<file path="src/rtl/conv_enc_pkg.sv">
// Shared constants, FSM state type and symbol function for the rate-1/2, K=3
// convolutional encoder.
package conv_enc_pkg;

  localparam int K = 3;
  localparam logic [K-1:0] G0_DEF = 3'b111;
  localparam logic [K-1:0] G1_DEF = 3'b101;

  typedef enum logic [1:0] {
    IDLE = 2'd0,
    ENC  = 2'd1,
    TAIL = 2'd2
  } enc_state_e;

  // Generator bit2 taps the current input, bit1 d1, bit0 d2.
  function automatic logic [1:0] conv_sym(input logic u, input logic d1, input logic d2,
                                          input logic [K-1:0] g0, input logic [K-1:0] g1);
    logic [K-1:0] reg_v;
    reg_v = {u, d1, d2};
    return {^(g1 & reg_v), ^(g0 & reg_v)};
  endfunction

endpackage

</file>
<file path="src/rtl/conv_branch_enc.sv">
// Two-stage encoder shift register {d1,d2} with advance/clear and the
// generator XOR producing the current {c1,c0} symbol.
module conv_branch_enc
  import conv_enc_pkg::*;
#(
  parameter logic [K-1:0] G0 = G0_DEF,
  parameter logic [K-1:0] G1 = G1_DEF
) (
  input  logic       clk,
  input  logic       rst_n,
  input  logic       clr,
  input  logic       adv,
  input  logic       u,
  output logic [1:0] sym
);

  logic [1:0] sr_q, sr_d;

  always_comb begin
    sr_d = sr_q;
    if (clr) begin
      sr_d = 2'b00;
    end else if (adv) begin
      sr_d = {u, sr_q[1]};
    end
  end

  always_ff @(posedge clk or negedge rst_n) begin
    if (!rst_n) begin
      sr_q <= 2'b00;
    end else begin
      sr_q <= sr_d;
    end
  end

  assign sym = conv_sym(u, sr_q[1], sr_q[0], G0, G1);

endmodule

</file>
<file path="src/rtl/conv_encoder_tx.sv">
// Frame-based convolutional encoder: accepts a message, streams symbols under
// backpressure and assembles the codeword. CONV_TAIL_FLUSH_EN adds a 2-symbol tail.
module conv_encoder_tx
  import conv_enc_pkg::*;
#(
  parameter int           MSG_W = 4,
  parameter logic [K-1:0] G0    = G0_DEF,
  parameter logic [K-1:0] G1    = G1_DEF
) (
  input  logic               clk,
  input  logic               rst_n,
  input  logic [MSG_W-1:0]   msg,
  input  logic               msg_valid,
  output logic               msg_ready,
  output logic [1:0]         sym_data,
  output logic               sym_valid,
  input  logic               sym_ready,
  output logic               sym_last,
  output logic [2*MSG_W-1:0] code_word,
  output logic               code_valid
);

  localparam int CW = (MSG_W > 1) ? $clog2(MSG_W) : 1;

  enc_state_e         state_q, state_d;
  logic [CW-1:0]      cnt_q, cnt_d;
  logic [MSG_W-1:0]   msg_q, msg_d;
  logic [2*MSG_W-1:0] stage_q, stage_d;
  logic [2*MSG_W-1:0] code_word_q, code_word_d;
  logic               code_valid_q, code_valid_d;

  logic       enc_clr, enc_adv, enc_u, last_data;
  logic [1:0] enc_sym;

  conv_branch_enc #(
    .G0(G0),
    .G1(G1)
  ) u_branch (
    .clk  (clk),
    .rst_n(rst_n),
    .clr  (enc_clr),
    .adv  (enc_adv),
    .u    (enc_u),
    .sym  (enc_sym)
  );

  assign last_data = (cnt_q == CW'(MSG_W - 1));

  always_comb begin
    state_d      = state_q;
    cnt_d        = cnt_q;
    msg_d        = msg_q;
    stage_d      = stage_q;
    code_word_d  = code_word_q;
    code_valid_d = 1'b0;
    enc_clr      = 1'b0;
    enc_adv      = 1'b0;
    enc_u        = 1'b0;
    sym_valid    = 1'b0;
    sym_last     = 1'b0;

    case (state_q)
      IDLE: begin
        if (msg_valid) begin
          msg_d   = msg;
          cnt_d   = '0;
          stage_d = '0;
          enc_clr = 1'b1;
          state_d = ENC;
        end
      end

      ENC: begin
        sym_valid = 1'b1;
        for (int i = 0; i < MSG_W; i++) begin
          if (cnt_q == CW'(i)) enc_u = msg_q[i];
        end
`ifndef CONV_TAIL_FLUSH_EN
        sym_last = last_data;
`endif
        if (sym_ready) begin
          enc_adv = 1'b1;
          cnt_d   = cnt_q + 1'b1;
          for (int i = 0; i < MSG_W; i++) begin
            if (cnt_q == CW'(i)) stage_d[2*i +: 2] = enc_sym;
          end
          if (last_data) begin
            code_word_d  = stage_d;
            code_valid_d = 1'b1;
`ifdef CONV_TAIL_FLUSH_EN
            cnt_d        = '0;
            state_d      = TAIL;
`else
            state_d      = IDLE;
`endif
          end
        end
      end

`ifdef CONV_TAIL_FLUSH_EN
      // Two zero-input symbols drive the trellis back to state 00.
      TAIL: begin
        sym_valid = 1'b1;
        sym_last  = cnt_q[0];
        if (sym_ready) begin
          enc_adv = 1'b1;
          cnt_d   = cnt_q + 1'b1;
          if (cnt_q[0]) state_d = IDLE;
        end
      end
`endif

      default: state_d = IDLE;
    endcase
  end

  always_ff @(posedge clk or negedge rst_n) begin
    if (!rst_n) begin
      state_q      <= IDLE;
      cnt_q        <= '0;
      msg_q        <= '0;
      stage_q      <= '0;
      code_word_q  <= '0;
      code_valid_q <= 1'b0;
    end else begin
      state_q      <= state_d;
      cnt_q        <= cnt_d;
      msg_q        <= msg_d;
      stage_q      <= stage_d;
      code_word_q  <= code_word_d;
      code_valid_q <= code_valid_d;
    end
  end

  // Gate with rst_n so the encoder never advertises ready while held in reset.
  assign msg_ready  = (state_q == IDLE) && rst_n;
  assign sym_data   = sym_valid ? enc_sym : 2'b00;
  assign code_word  = code_word_q;
  assign code_valid = code_valid_q;

endmodule
</file>
<file path="config.mk">
export PLATFORM = ihp-sg13g2
export DESIGN_NAME = conv_encoder_tx
export DESIGN_NICKNAME = d
export VERILOG_FILES = /design/src/rtl/conv_enc_pkg.sv /design/src/rtl/conv_branch_enc.sv /design/src/rtl/conv_encoder_tx.sv
export SDC_FILE = /design/constraint.sdc
export NUM_CORES = 1
export LEC_CHECK = 0
export BUFFER_PORTS_ARGS = -buffer_cell sg13g2_buf_1
export CAP_MARGIN = 20
export CORE_MARGIN = 25
export CORE_UTILIZATION = 25
export CTS_CLUSTER_SIZE = 8
export DETAILED_ROUTE_END_ITERATION = 6
export PLACE_DENSITY = 0.4
export SLEW_MARGIN = 10
export SYNTH_ARGS = -nofsm -noshare
export SYNTH_HDL_FRONTEND = slang
export SYNTH_SLANG_ARGS = --single-unit
</file>
<file path="constraint.sdc">
create_clock -name clk -period 2.7 [get_ports clk]
set_input_delay 0.54 -clock clk [delete_from_list [all_inputs] [get_ports clk]]
set_output_delay 0.54 -clock clk [all_outputs]
set_load 0.03 [all_outputs]
</file>
<file path="ihp-sg13g2_excerpts/config.mk">
# Excerpt of ihp-sg13g2/config.mk
# The design's config.mk overrides what is set with ?=.
export DONT_USE_CELLS += \
sg13g2_lgcp_1 \
sg13g2_sighold \
sg13g2_slgcp_1 \
sg13g2_dfrbp_2
export IO_PLACER_V ?= Metal2
export IO_PLACER_H ?= Metal3
export CORE_MARGIN ?= 17.5
export PLACE_DENSITY ?= 0.65
export MIN_ROUTING_LAYER    ?= Metal2
export MAX_ROUTING_LAYER    ?= Metal5
</file>
<file path="ihp-sg13g2_excerpts/tech.lef">
# Excerpt of ihp-sg13g2/lef/sg13g2_tech.lef
LAYER Metal2
  TYPE ROUTING ;
  DIRECTION VERTICAL ;
  PITCH 0.48 ;
  WIDTH 0.20 ;
END Metal2
LAYER Metal3
  TYPE ROUTING ;
  DIRECTION HORIZONTAL ;
  PITCH 0.42 ;
  WIDTH 0.20 ;
END Metal3
LAYER Metal4
  TYPE ROUTING ;
  DIRECTION VERTICAL ;
  PITCH 0.48 ;
  WIDTH 0.20 ;
END Metal4
LAYER Metal5
  TYPE ROUTING ;
  DIRECTION HORIZONTAL ;
  PITCH 0.42 ;
  WIDTH 0.20 ;
END Metal5
# Excerpt of ihp-sg13g2/lef/sg13g2_stdcell.lef
SITE CoreSite
  CLASS CORE ;
  SIZE 0.48 BY 3.78 ;
END CoreSite
</file>
<file path="ihp-sg13g2_excerpts/setRC.tcl">
# Excerpt of ihp-sg13g2/setRC.tcl
# kohm/um and pF/um, for estimates until the routed wires are extracted.
set_layer_rc -layer Metal2 -resistance 2.53519E-03 -capacitance 1.69121E-04
set_layer_rc -layer Metal3 -resistance 1.54329E-03 -capacitance 1.82832E-04
set_layer_rc -layer Metal4 -resistance 6.31424E-04 -capacitance 1.66454E-04
set_layer_rc -layer Metal5 -resistance 6.84051E-04 -capacitance 8.57431E-05
set_wire_rc -signal -resistance 2.07259E-03 -capacitance 1.73072E-04
set_wire_rc -clock -resistance 2.48603E-03 -capacitance 1.44812E-04
</file>
<file path="ihp-sg13g2_excerpts/cells.lib">
/* Parts of the Liberty data used for synthesis and timing (excerpt, values as in the source). It
   holds, for a selection of cell families, the type with the most instances after synthesis of run
   1. Some cells of the worst setup path after layout of run 1 are included. Some of that path's
   arcs have their delay table, with only the index points near the path's slews and loads. Further
   tables are examples, with their first few index points only. Other cells, attributes and tables
   are omitted. */
/* ihp-sg13g2/lib/sg13g2_stdcell_typ_1p20V_25C.lib */
library (sg13g2_stdcell_typ_1p20V_25C) {
  delay_model : table_lookup;
  capacitive_load_unit (1,pf);
  leakage_power_unit : "1pW";
  time_unit : "1ns";
  voltage_unit : "1V";
  nom_temperature : 25;
  nom_voltage : 1.2;
  operating_conditions (sg13g2_stdcell_typ_1p20V_25C) {
    process : 1;
    temperature : 25;
    voltage : 1.2;
  }
  lu_table_template (TIMING_DELAY_7x7ds1) {
    variable_1 : input_net_transition;
    variable_2 : total_output_net_capacitance;
  }
  power_lut_template (passive_POWER_7x1ds1) {
    variable_1 : input_transition_time;
  }
  cell (sg13g2_buf_1) {
    area : 7.2576;
    pin (X) {
      direction : "output";
      function : "A";
      timing () {
        related_pin : "A";
        timing_sense : positive_unate;
        timing_type : combinational;
        cell_rise (TIMING_DELAY_7x7ds1) {
          index_1 ("0.0186, 0.0966");
          index_2 ("0.039, 0.0648");
          values ( \
            "0.158891, 0.230819", \
            "0.192875, 0.26469" \
          );
        }
      }
    }
    pin (A) {
      direction : "input";
      capacitance : 0.00226339;
    }
  }
  cell (sg13g2_dfrbpq_1) {
    area : 48.9888;
    cell_leakage_power : 510.516;
    pin (Q) {
      direction : "output";
      function : "IQ";
      timing () {
        related_pin : "CLK";
        timing_sense : non_unate;
        timing_type : rising_edge;
        cell_rise (TIMING_DELAY_7x7ds1) {
          index_1 ("0.0186, 0.0966");
          index_2 ("0.001, 0.0234");
          values ( \
            "0.156312, 0.221556", \
            "0.193883, 0.259702" \
          );
        }
      }
    }
    pin (CLK) {
      direction : "input";
      capacitance : 0.00276968;
      internal_power () {
        rise_power (passive_POWER_7x1ds1) {
          index_1 ("0.0186, 0.0966, 0.174");
          values ( \
            "0.0110468, 0.0106605, 0.0106869" \
          );
        }
      }
    }
    pin (D) {
      direction : "input";
      capacitance : 0.00141962;
    }
    pin (RESET_B) {
      direction : "input";
      capacitance : 0.00508666;
    }
    ff (IQ,IQN) {
      clear : "RESET_B'";
      clocked_on : "CLK";
      next_state : "D";
    }
  }
  cell (sg13g2_mux2_1) {
    area : 18.144;
    cell_leakage_power : 246.339;
    pin (X) {
      direction : "output";
      function : "(!S*A0)+(S*A1)";
      timing () {
        related_pin : "A1";
        timing_sense : positive_unate;
        timing_type : combinational;
        cell_fall (TIMING_DELAY_7x7ds1) {
          index_1 ("0.0186, 0.0966");
          index_2 ("0.001, 0.0234");
          values ( \
            "0.0969935, 0.171768", \
            "0.128675, 0.204437" \
          );
        }
      }
    }
    pin (A0) {
      direction : "input";
      capacitance : 0.00278055;
    }
    pin (A1) {
      direction : "input";
      capacitance : 0.00288461;
    }
    pin (S) {
      direction : "input";
      capacitance : 0.00505031;
    }
  }
  cell (sg13g2_nand2_1) {
    area : 7.2576;
    cell_leakage_power : 81.2456;
    pin (Y) {
      direction : "output";
      function : "!(A*B)";
    }
    pin (A) {
      direction : "input";
      capacitance : 0.00288593;
    }
    pin (B) {
      direction : "input";
      capacitance : 0.00297812;
    }
  }
  cell (sg13g2_xnor2_1) {
    area : 14.5152;
    pin (Y) {
      direction : "output";
      function : "!(A^B)";
      timing () {
        related_pin : "A";
        timing_sense : non_unate;
        timing_type : combinational;
        cell_rise (TIMING_DELAY_7x7ds1) {
          index_1 ("0.0186, 0.0966, 0.174");
          index_2 ("0.001, 0.0234");
          values ( \
            "0.0543961, 0.186415", \
            "0.0819378, 0.218583", \
            "0.0990472, 0.246367" \
          );
        }
      }
    }
    pin (A) {
      direction : "input";
      capacitance : 0.00562179;
    }
    pin (B) {
      direction : "input";
      capacitance : 0.00508831;
    }
  }
}
</file>
# After elaboration in Yosys (flattened, before gate mapping)
# Index checks and enable logic that the tools add are counted.
dict set report word_totals {
  regBits 27
  out_inout_bits 14
  elab_cells 57
  input_bits 8
}
dict set report op_classes {
  muxes 31
  reduce_logical 11
  add_sub_neg 1
  eq_ne 7
}
# op count
set op_table {}
lappend op_table {{2-to-1 mux 2 bit} 12}
lappend op_table {{2-to-1 mux 8 bit} 2}
lappend op_table {{case mux 8 bit (2 select lines)} 1}
lappend op_table {{2-to-1 mux 1 bit} 14}
lappend op_table {{AND reduction 3 bit} 3}
lappend op_table {{case mux 2 bit (2 select lines)} 2}
lappend op_table {{inequality test 2 bit (second input constant)} 3}
lappend op_table {{parity 3 bit} 2}
lappend op_table {{== test 2 x 1 -> 1 bit (second input constant)} 2}
lappend op_table {{== test 2 bit (second input constant)} 2}
lappend op_table {{logical NOT 2 bit} 2}
lappend op_table {{nonzero test 2 bit} 2}
lappend op_table {{adder 2 x 1 -> 2 bit (second input constant)} 1}
lappend op_table {{AND reduction 2 bit} 1}
lappend op_table {{logical AND 1 bit} 1}

# Depth between registers and ports, before layout
# Gate-level depths: netlist of run 1.
dict set report logic_depth {
  depth_word 10
  mapped_depth 5
  ltp_nobuf 4
}

# Cells and area by module
# A second synthesis of run 1 with hierarchy kept.
dict set report unflattened {
  cells_unflattened 89
  hier_area_um2 2041.2
}
# mod cells_each seq_area_each_um2 area_each_um2 n_inst
set by_module_without_submodules {}
lappend by_module_without_submodules {conv_encoder_tx 79 1077.8 1863.4 1}
lappend by_module_without_submodules {conv_branch_enc 10 98.0 177.8 1}

# Worst setup path after synthesis of run 1
# OpenSTA, ideal clock, no wires.
dict set report synth_path {
  kind {register -> output}
  from {register cnt_q[1]}
  to {output port sym_data[1]}
  arrival_time_ns 0.855
  setup_slack_ns 1.305
  stages_incl_launch_ff 5
  t_required_ns 2.160
  path_buffers 1
  cell_sequence {dfrbpq_1 buf_8 mux2_1 xnor2_1 o21ai_1}
}
dict set report synth_via {
  elab_chain_len 8
  word_cells_on_any_way 11
  cone_classes {eq/ne: 3; mux: 6; reduce/logical: 2}
}
# element line
set synth_rtl {}
lappend synth_rtl {{start: declaration} conv_encoder_tx.sv:26} ;# logic [CW-1:0] cnt_q, cnt_d;
lappend synth_rtl {{start signal: assignment} conv_encoder_tx.sv:127} ;# cnt_q <= cnt_d;
lappend synth_rtl {{logical NOT 2 bit} conv_encoder_tx.sv:76} ;# if (cnt_q == CW'(i)) enc_u = msg_q[i];
lappend synth_rtl {{2-to-1 mux 1 bit (3 in a row)} conv_encoder_tx.sv:76}
lappend synth_rtl {{2-to-1 mux 1 bit (*)} conv_encoder_tx.sv:76}
lappend synth_rtl {{2-to-1 mux 1 bit (*)} conv_encoder_tx.sv:62} ;# case (state_q)
lappend synth_rtl {{parity 3 bit (*)} conv_enc_pkg.sv:20} ;# return {^(g1 & reg_v), ^(g0 & reg_v)};
lappend synth_rtl {{2-to-1 mux 2 bit (*)} conv_encoder_tx.sv:137} ;# assign sym_data = sym_valid ? enc_sym : 2'b00;
lappend synth_rtl {{end: declaration} conv_encoder_tx.sv:15} ;# output logic [1:0] sym_data,
# Mark *: on every way between the ends. The rest lies on a longest branch, timed or not.

# Worst setup path in the final report of run 1
dict set report layout_path {
  from {register cnt_q[1]}
  to {output port sym_data[0]}
}
# The elaborated chain is that of the path after synthesis.

# The excerpt's cells in the synthesized netlist of run 1
# cell_type count total_area_um2
set synth_cell_usage {}
lappend synth_cell_usage {dfrbpq_1 24 1175.7}
lappend synth_cell_usage {mux2_1 14 254.0}
lappend synth_cell_usage {nand2_1 12 87.1}
lappend synth_cell_usage {xnor2_1 6 87.1}
lappend synth_cell_usage {buf_1 1 7.3}
lappend synth_cell_usage {{other types (16)} 40 402.7}
lappend synth_cell_usage {total 97 2013.9}

# Worst setup path after layout of run 1, arc by arc
# Loads are pin plus wire capacitance. Wire resistance can move a delay away from a plain table lookup.
dict set report layout_path_start {
  kind {register -> output}
  launch_clock_arrival_ns 0.1863
}
# cell_type pins edges input_wire_delay_ns input_slew_ns output_load_pF cell_delay_ns t_out_ns
set layout_arcs {}
lappend layout_arcs {dfrbpq_1 CLK->Q rise->rise 0.0000 0.0421 0.0189 0.2197 0.4060}
lappend layout_arcs {mux2_1 S->X rise->fall 0.0002 0.0842 0.0162 0.2113 0.6175}
lappend layout_arcs {mux2_1 A1->X fall->fall 0.0001 0.0735 0.0105 0.1511 0.7687}
lappend layout_arcs {xnor2_1 A->Y fall->rise 0.0001 0.0558 0.0040 0.0854 0.8542}
lappend layout_arcs {and2_1 B->X rise->rise 0.0000 0.0948 0.0052 0.1140 0.9682}
lappend layout_arcs {buf_1 A->X rise->rise 0.0001 0.0368 0.0399 0.1688 1.1371}
dict set report layout_capture {
  arrival_time_ns 1.1381
  t_required_ns 2.1600
  setup_slack_ns 1.0219
}

==> results of run 1 <==
sequential cells by signal, summed over array words and instances (netlist names):
register,cells
code_word,8
stage_q,6
code_valid,1
u_branch.sr_q,2
cnt_q,2
msg_q,4
state_q,1
worst max-delay path: stages, from the launching register on:
cell and delay [ns]:
dfrbpq_1 0.22, mux2_1 0.21, mux2_1 0.15, xnor2_1 0.09, and2_1 0.11, buf_1 0.17
logic make-up after synthesis:
family	count (synthesis)
flip-flops	24
buffers and inverters	10
XOR/XNOR	7
AND/OR/NAND/NOR	28
AO/OA/AOI/OAI	14
multiplexers	14
layer usage:
metal	wire length, µm	vias up	global-route usage (%)	part of all wire (%)
Metal3	1780	0	4.95	51
Metal4	0	0	0	0
Metal5	0	-	0	0
Metal1	-	402	-	-
Metal2	1690	322	5.75	49
Yosys cell counts (all sizes together):
master and number:
nand2b 1, o21ai 11, nand3b 1, a22oi 2, and3 1, nand3 2, nand2 12, mux2 14
a21o 1, xor2 1, nor2b 2, buf 5, xnor2 6, nor3 1, and2 5, inv 5
nor2 2, nand4 1, dfrbpq 24
layout by cell type, fill, tap and decap left out:
cell type,Yosys,final
xor2_1,1,1
nand4_1,1,1
nor2_1,2,2
nand3_1,2,2
o21ai_1,11,11
dfrbpq_1,24,24
xnor2_1,6,6
buf_1,1,29
nand2b_1,1,1
mux2_1,14,14
inv_1,5,5
nor2b_1,2,2
nand2_1,12,12
and2_1,5,5
a22oi_1,2,2
a21o_1,1,1
nand3b_1,1,1
nor3_1,1,1
and3_1,1,1
buf_4,2,5
metrics by stage:
stage | util [%] | hold WS, ns | area, µm²
after global routing | 28.5 | 0.317 | 2210
final | 28.5 | 0.293 | 2210
after floorplan | - | 0.270 | 2010
after CTS | 28.5 | 0.298 | 2210
after global placement | 27.6 | 0.283 | 2140
after detailed placement | 27.6 | 0.286 | 2140
report_power, final:
| part | total [W] | switching, W | internal (W) |
|---|---|---|---|
| clock network | 0.000140 | 0.0000718 | 0.0000682 |
| logic | 0.000511 | 0.000304 | 0.000207 |
| registers | 0.000742 | 0.0000551 | 0.000687 |
final cells by class:
| cell class | instances | area (µm²) |
|---|---|---|
| flip-flops and latches | 24 | 1180 |
| repair buffers | 29 | 210 |
| multi-input cells | 63 | 728 |
| fillers | 534 | 5550 |
| inverters | 5 | 27.2 |
| clock buffers | 5 | 72.6 |
how the worst max path moves through the flow:
| stage | start | end | cells after the start |
|---|---|---|---|
| CTS | cnt_q[1] | sym_data[0] | 5 |
| global placement | rst_n | msg_ready | 3 |
| detailed placement | rst_n | msg_ready | 3 |
| global route | cnt_q[1] | sym_data[0] | 5 |
| finish | cnt_q[1] | sym_data[0] | 5 |
| floorplan | cnt_q[1] | sym_data[1] | 4 |
==> flow_summary.yaml, run 1 <==
sta:
  fin_tns_setup_ns: 0
  skew_ns: 0.00299
  max_slew.worst_pin.slew_ns: 0.376
  fanout_violations: 0
  finalSetupViolations: 0
  relSlewSlack_pct: 85.0
  layout_setup_ws_ns: 1.02
  fin_crit_sh_pct: 62.2
  finalHoldViolCount: 0
  min_period_ns: 1.68
  rsz0062_at_grt: "false"
  max_freq_mhz: 596
  drv_slew: 0
layout:
  synthToLayoutAreaGrowth_pct: 9.91
  final_cells: 126
  n_antenna_cell: 0
  layout.nets: 136
  drive_above_1_share_pct: 3.97
yosys:
  synth_area_leaders: "dfrbpq_1 (58%), mux2_1 (13%), o21ai_1 (5.0%)"
  syn-num-nets: 105
  synth_xor_area_share_pct: 5.05
  ys_ff_latch: 24
  synth_largest_area_cell: "dfrbpq_1"
  yosys.area_share.simple_pct: 11.8
  synth_seq_area_share_pct: 58.4
  synthMuxAreaShare_pct: 12.6
  synth_compound_area_share_pct: 6.66
  postSynthCellCount: 97
  syn_area_um2: 2010
  syn_avg_cell_area_um2: 20.8
  synth_comb_area_leader: "multiplexers"
  yosys.area.top_type_share_pct: 58.4
  yosysWarnings: 1
  synth.distinct_cells: 21
worst_setup_path:
  worst_r2r_endpoint: "code_word[2]"
  reg2reg_depth: 4
  path_max_fanout: 3
  cp.arrival_ns: 1.14
  ff2ff_setup_slack_ns: 1.44
  worstSetupPathType: "reg2out"
  worst_setup_path_start_kind: "flop"
  cp_data_required_time_ns: 2.16
  endpoint_kind: "primary output"
  rr_startpoint: "cnt_q[1]"
floorplan:
  die-area_um2: 19500
  dieHeight_um: 140
  core_um2: 7760
  tap_cells: 0
  num_rows: 23
  ios: 22
  initial_utilization_pct: 25.9
  die_x_um: 140
detailed_routing:
  drt_iter0_markers: 15
  via_per_inst: 5.75
  wl_per_cell_um: 27.5
  vias: 724
  drc_errors: 0
  wirelength_um: 3470
  dr.pass1.iters: 2
  ant_nets: 0
job:
  maxCapViolCount: 0
cts:
  path_clk_slew_ns: 0.04
  clockBufferDepth: 2
  cts.sink_count: 24
  cts_resized: 0
  cts_hold_buf: 0
  clockRootBuffer: "buf_4"
  postCtsSetupBuffers: 0
  htreeDepth: 2
  cts_tree: "done"
  numCtsBuffers: 5
  insertion_delay_ns: 0.19
worst_hold_path:
  worstHoldStart: "code_word[7]"
  worst_hold_path.endpoint: "code_word[7]"
  hold_path_class: "reg2reg"
  hold_path_depth: 2
outcome:
  status: "completed"
power:
  irDropWorstVdd_uv: 3920
  p_total_w: 0.00139
  p_per_area_nw_per_um2: 629
  p_leak_nw: 354
grt:
  grt_max_degree: 9
  antenna_found_initial: 0
  grt_usage_pct: 2.66
  grt_pass1_wl_um: 5540
  grt_pass1_vias: 843
  grt-ovfl-total: 0
placement:
  io_buffers: 21
  post-place-ws_ns: 1.19
  dp_hpwl_um: 2920
  dp.cells: 121
  gp_congestion: 0.492
(Power assumes the default switching activity.)
==> run 2, diff against run 1 <==
--- a/config.mk
+++ b/config.mk
@@ -5,13 +5,14 @@
 export SDC_FILE = /design/constraint.sdc
 export NUM_CORES = 1
 export LEC_CHECK = 0
+export ABC_AREA = 1
 export BUFFER_PORTS_ARGS = -buffer_cell sg13g2_buf_1
 export CAP_MARGIN = 20
 export CORE_MARGIN = 25
 export CORE_UTILIZATION = 25
 export CTS_CLUSTER_SIZE = 8
 export DETAILED_ROUTE_END_ITERATION = 6
-export PLACE_DENSITY = 0.4
+export PLACE_DENSITY = 0.42
 export SLEW_MARGIN = 10
 export SYNTH_ARGS = -nofsm -noshare
 export SYNTH_HDL_FRONTEND = slang
==> constraint.sdc (replaced) <==
create_clock -name clk -period 1.54 [get_ports clk]
set_input_delay 0.308 -clock clk [delete_from_list [all_inputs] [get_ports clk]]
set_output_delay 0.308 -clock clk [all_outputs]
set_load 0.03 [all_outputs]
==> flow_summary.yaml, run 2 <==
yosys:
  syn-num-nets: 137
  netlist_top_cells_count: "dfrbpq_1 (24), o21ai_1 (22), inv_1 (20)"
  synth_most_common_cell: "dfrbpq_1"
  yosysWarnings: 1
  synth.distinct_cells: 16
  ys_ff_latch: 24
  yosys.area.top_type_share_pct: 56.4
  synth_seq_area_share_pct: 56.4
  postSynthCellCount: 129
  synthFlopType: "dfrbpq_1"
  syn_avg_cell_area_um2: 16.1
  synth_area_leaders: "dfrbpq_1 (56%), o21ai_1 (9.6%), inv_1 (5.2%)"
  synth_largest_area_cell: "dfrbpq_1"
  syn_area_um2: 2080
worst_setup_path:
  ff2ff_setup_slack_ns: 0.30
  endpoint_kind: "primary output"
  worstSetupStartpoint: "cnt_q[0]"
  reg2reg_depth: 12
  worst_setup_path_start_kind: "flop"
  cp_data_required_time_ns: 1.23
  worstSetupPathType: "reg2out"
  worst_r2r_endpoint: "stage_q[0]"
  path_max_fanout: 5
  cp.arrival_ns: 1.18
  rr_startpoint: "cnt_q[0]"
grt:
  grt_max_degree: 9
  grt_usage_pct: 3.02
  grt_pass1_vias: 1041
  grt-ovfl-total: 0
  antenna_found_initial: 0
  grt_pass1_wl_um: 6510
layout:
  drive_above_1_share_pct: 18.0
  multiInputGateArea_um2: 769
  fill_cells: 545
  most-common-layout-cells: "buf_1 (43), o21ai_1 (22), dfrbpq_1 (22)"
  layout.nets: 188
  largest_reg_flops: 8
  final_cells: 178
  synthToLayoutAreaGrowth_pct: 20.8
  seqCellArea_um2: 1180
  mostFrequentLayoutCell: "buf_1"
  stdcell_area_um2: 2520
  n_antenna_cell: 0
power:
  p_total_w: 0.00274
  p_leak_nw: 342
  p_int_w: 0.00180
  irDropWorstVdd_uv: 7750
  pwr-share-seq_pct: 48.7
  combPwrFrac_pct: 42.4
  pwr-share-clk_pct: 8.9
  p_per_area_nw_per_um2: 1090
  power_switching_w: 0.000937
  p_sw_share_pct: 34.2
placement:
  dp_hpwl_um: 3300
  post-place-ws_ns: 0.0440
  place_area_um2: 2280
  io_buffers: 21
  gp_congestion: 0.486
  dp.cells: 161
detailed_routing:
  wl_per_cell_um: 23.5
  dr.pass1.iters: 4
  via_per_inst: 5.31
  wirelength_um: 4190
  drc_errors: 0
  drt_iter0_markers: 52
  vias: 945
  ant_nets: 0
floorplan:
  num_rows: 23
  core_um2: 7890
  die-area_um2: 20000
  tap_cells: 0
  initial_utilization_pct: 26.4
  die_x_um: 141
  ios: 22
  dieHeight_um: 141
cts:
  clockBufferDepth: 2
  cts.sink_count: 24
  clockRootBuffer: "buf_4"
  numCtsBuffers: 5
  insertion_delay_ns: 0.19
  htreeDepth: 2
  cts_tree: "done"
  path_clk_slew_ns: 0.04
sta:
  relSlewSlack_pct: 90.7
  drv_slew: 0
  max_freq_mhz: 670
  rsz0062_at_grt: "true"
  min_period_ns: 1.49
  finalHoldViolCount: 0
  skew_ns: 0.00430
  fanout_violations: 0
  fin_tns_setup_ns: 0
  max_slew.worst_pin.slew_ns: 0.233
  fin_crit_sh_pct: 96.9
  finalSetupViolations: 0
  layout_setup_ws_ns: 0.0471
worst_hold_path:
  hold_path_class: "in2reg"
  worst_hold_path.endpoint: "msg_q[3]"
  worstHoldStart: "msg[3]"
  hold_path_depth: 3
job:
  maxCapViolCount: 0
outcome:
  status: "completed"
## run 2: cell count changes after synthesis, moves of 5 or more
| cell | change |
|---|---|
| and2_1 | -5 |
| a21oi_1 | +6 |
| nand2_2 | +8 |
| xnor2_1 | -6 |
| nand3_1 | +7 |
| nor2_1 | +6 |
| inv_1 | +15 |
| mux2_1 | -12 |
| o21ai_1 | +11 |
## run 2: logic make-up after synthesis
kind of cell	count (synthesis)	share of synthesized area [%]
muxes	2	1.74
buffers and inverters	24	8.19
and+or+nand+nor	51	21.4
AOI/OAI and AO/OA	28	12.2
DFF	24	56.4
## run 2: final cells by class
class / instances / share of cell area (%)
repair buffers: 46 / 14.6
multi-input cells: 81 / 30.6
inverters: 22 / 5.05
clock buffers: 5 / 2.88
flip-flops and latches: 24 / 46.9
## run 2: timing repair
action	4_1_cts	5_1_grt
pin swaps	1	7
setup endpoints to repair	2	2
hold buffers	0	0
resized for setup	3	14
hold endpoints to repair	0	0
setup buffers	6	6
## run 2: routing by layer
| layer | global-route usage (%) | up-vias | wire length, µm |
|---|---|---|---|
| Metal3 | 4.62 | 10 | 1780 |
| Metal4 | 0 | 0 | 60 |
| Metal5 | 0 | - | 0 |
| Metal2 | 7.84 | 398 | 2350 |
| Metal1 | - | 537 | - |
## run 2: worst max-delay path by stage
stage	cells after the start	endpoint
6_report	12	sym_data[0]
2_1_floorplan	11	sym_data[0]
3_3_place_gp	11	sym_data[0]
5_1_grt	12	sym_data[0]
3_5_place_dp	11	sym_data[0]
4_1_cts	12	sym_data[0]
## run 2: critical path, cell delays in order, from the launching register on
cell and delay, ns:
dfrbpq_2 0.23, buf_8 0.09, nand2_2 0.05, nor2_2 0.06, nor2_2 0.04, nand2_2 0.04, nand3_1 0.14, nand2_2 0.07
nand2_2 0.06, nand2_2 0.05, inv_2 0.03, nor2_2 0.06, buf_8 0.09
## run 2: per-stage QoR
step	hold WS, ns	util [%]
2_1_floorplan	0.278	-
3_3_place_gp	0.283	28.9
3_5_place_dp	0.283	28.9
4_1_cts	0.275	30.6
5_1_grt	0.271	31.9
6_report	0.278	31.9
## run 2: power by group through the flow
stage                     clock network (W)  registers, W  logic (W)
after global placement                    0       0.00134   0.000958
after CTS                          0.000252       0.00133    0.00103
after detailed placement                  0       0.00134   0.000961
final                              0.000245       0.00133    0.00116
after floorplan                           0       0.00140   0.000640
after global routing               0.000278       0.00136    0.00130
==> run 3, diff against run 2 <==
--- a/config.mk
+++ b/config.mk
@@ -13,6 +13,7 @@
 export CTS_CLUSTER_SIZE = 8
 export DETAILED_ROUTE_END_ITERATION = 6
 export PLACE_DENSITY = 0.42
+export REMOVE_ABC_BUFFERS = 1
 export SLEW_MARGIN = 10
 export SYNTH_ARGS = -nofsm -noshare
 export SYNTH_HDL_FRONTEND = slang
==> flow_summary.yaml, run 3 (synthesis results as in run 2) <==
worst_setup_path:
  crit_slowest_cell: "dfrbpq_2"
  critical_path.cell_chain: "inv_2 > nand2_2 > nor2b_1 > nor2_1 > nand2_2 > nand3_1 > nand3_1 > nand2_2 > inv_2 > nor2_2 > buf_8"
  cp.arrival_ns: 1.17
  path_max_fanout: 5
  critPathMaxStageDelay_ns: 0.23
  endpoint_kind: "primary output"
  worst_setup_path_start_kind: "flop"
  critPathMostFrequentCell: "nand2_2"
  worstSetupPathType: "reg2out"
  cp_data_required_time_ns: 1.23
floorplan:
  core_um2: 7890
  dieHeight_um: 141
  tap_cells: 0
  num_rows: 23
  ios: 22
  initial_utilization_pct: 26.4
  die-area_um2: 20000
  die_x_um: 141
layout:
  stdcell_area_um2: 2480
  mostFrequentLayoutCell: "buf_1"
  most-common-layout-cells: "buf_1 (44), o21ai_1 (22), dfrbpq_1 (22)"
  fill_cells: 542
  final_cells: 177
  largest_reg_flops: 8
  synthToLayoutAreaGrowth_pct: 18.9
  n_antenna_cell: 0
  layout.nets: 187
  drive_above_1_share_pct: 14.7
power:
  combPwrFrac_pct: 41.2
  pwr-share-seq_pct: 49.3
  p_sw_share_pct: 34.9
  p_leak_nw: 345
  irDropWorstVdd_uv: 9910
  p_total_w: 0.00270
  power_switching_w: 0.000941
  p_per_area_nw_per_um2: 1090
  p_int_w: 0.00176
  pwr-share-clk_pct: 9.5
cts:
  clockRootBuffer: "buf_4"
  numCtsBuffers: 5
  clockBufferDepth: 2
  cts_tree: "done"
  htreeDepth: 2
  insertion_delay_ns: 0.19
  path_clk_slew_ns: 0.05
  cts.sink_count: 24
detailed_routing:
  wl_per_cell_um: 24.4
  drc_errors: 0
  drt_iter0_markers: 48
  ant_nets: 0
  vias: 985
  dr.pass1.iters: 4
  wirelength_um: 4320
  via_per_inst: 5.56
sta:
  skew_ns: 0.00389
  finalSetupViolations: 0
  max_freq_mhz: 676
  max_slew.worst_pin.slew_ns: 0.238
  relSlewSlack_pct: 90.5
  finalHoldViolCount: 0
  rsz0062_at_grt: "true"
  fanout_violations: 0
  min_period_ns: 1.48
  drv_slew: 0
  fin_hold_ws_ns: 0.266
  fin_crit_sh_pct: 96.0
  layout_setup_ws_ns: 0.0615
placement:
  gp_congestion: 0.471
  place_area_um2: 2300
  dp.cells: 164
  post-place-ws_ns: 0.108
  io_buffers: 21
  dp_hpwl_um: 3320
grt:
  grt_usage_pct: 3.09
  grt_max_degree: 9
  antenna_found_initial: 0
  grt_pass1_vias: 1008
  grt_pass1_wl_um: 6570
  grt-ovfl-total: 0
job:
  maxCapViolCount: 0
outcome:
  status: "completed"
worst_hold_path:
  hold_path_class: "in2reg"
-- run 3: worst max-delay path: cells and delay by family, from the launching register on --
family	cells	cell delay, ns
buf+inv	3	0.16
simple gates	8	0.59
flops	1	0.23
-- run 3: metal layers --
metal | global-route usage (%) | part of all wire (%) | up-vias | wire length (µm)
Metal4 | 0 | 2.2 | 0 | 97
Metal5 | 0 | 0 | - | 0
Metal3 | 4.84 | 42 | 17 | 1820
Metal1 | - | - | 534 | -
Metal2 | 7.87 | 56 | 434 | 2400
-- run 3: power groups by stage --
| stage | clock, W | sequential (W) | combinational, W |
|---|---|---|---|
| after CTS | 0.000268 | 0.00133 | 0.000996 |
| final | 0.000255 | 0.00133 | 0.00111 |
| after global placement | 0 | 0.00134 | 0.000963 |
| after floorplan | 0 | 0.00142 | 0.000561 |
| after detailed placement | 0 | 0.00134 | 0.000963 |
| after global routing | 0.000291 | 0.00136 | 0.00123 |
-- run 3: area by class of cell --
cell class | instances | area [µm²] | area share (%)
sequential | 24 | 1180 | 47.6
multi-input combinational | 81 | 755 | 30.5
timing repair buffer | 45 | 343 | 13.8
clock buffer | 5 | 72.6 | 2.93
inverter | 22 | 127 | 5.13
-- run 3: path summary, 6_finish.rpt --
check	from	end	slack (ns)	cells after the start
max	cnt_q[1]	sym_data[0]	0.06	11
min in group asynchronous	rst_n	code_word[2]	0.50	2
min reg2reg	code_word[1]	code_word[1]	0.29	2
max reg2reg	cnt_q[1]	stage_q[2]	0.32	12
min	msg[3]	msg_q[3]	0.27	3
max in group asynchronous	rst_n	code_word[1]	0.74	3
-- run 3: repair_timing --
item,CTS,global route
endpoints found under the setup margin,1,1
gates resized for setup,4,7
pin swaps,0,2
setup buffers,2,6
hold buffers,0,0
-- run 3: stage by stage --
stage,util [%],setup TNS (ns)
6_report,31.4,0
5_1_grt,31.4,-0.0244
3_5_place_dp,29.2,0
4_1_cts,30.4,0
2_1_floorplan,-,0
3_3_place_gp,29.2,0
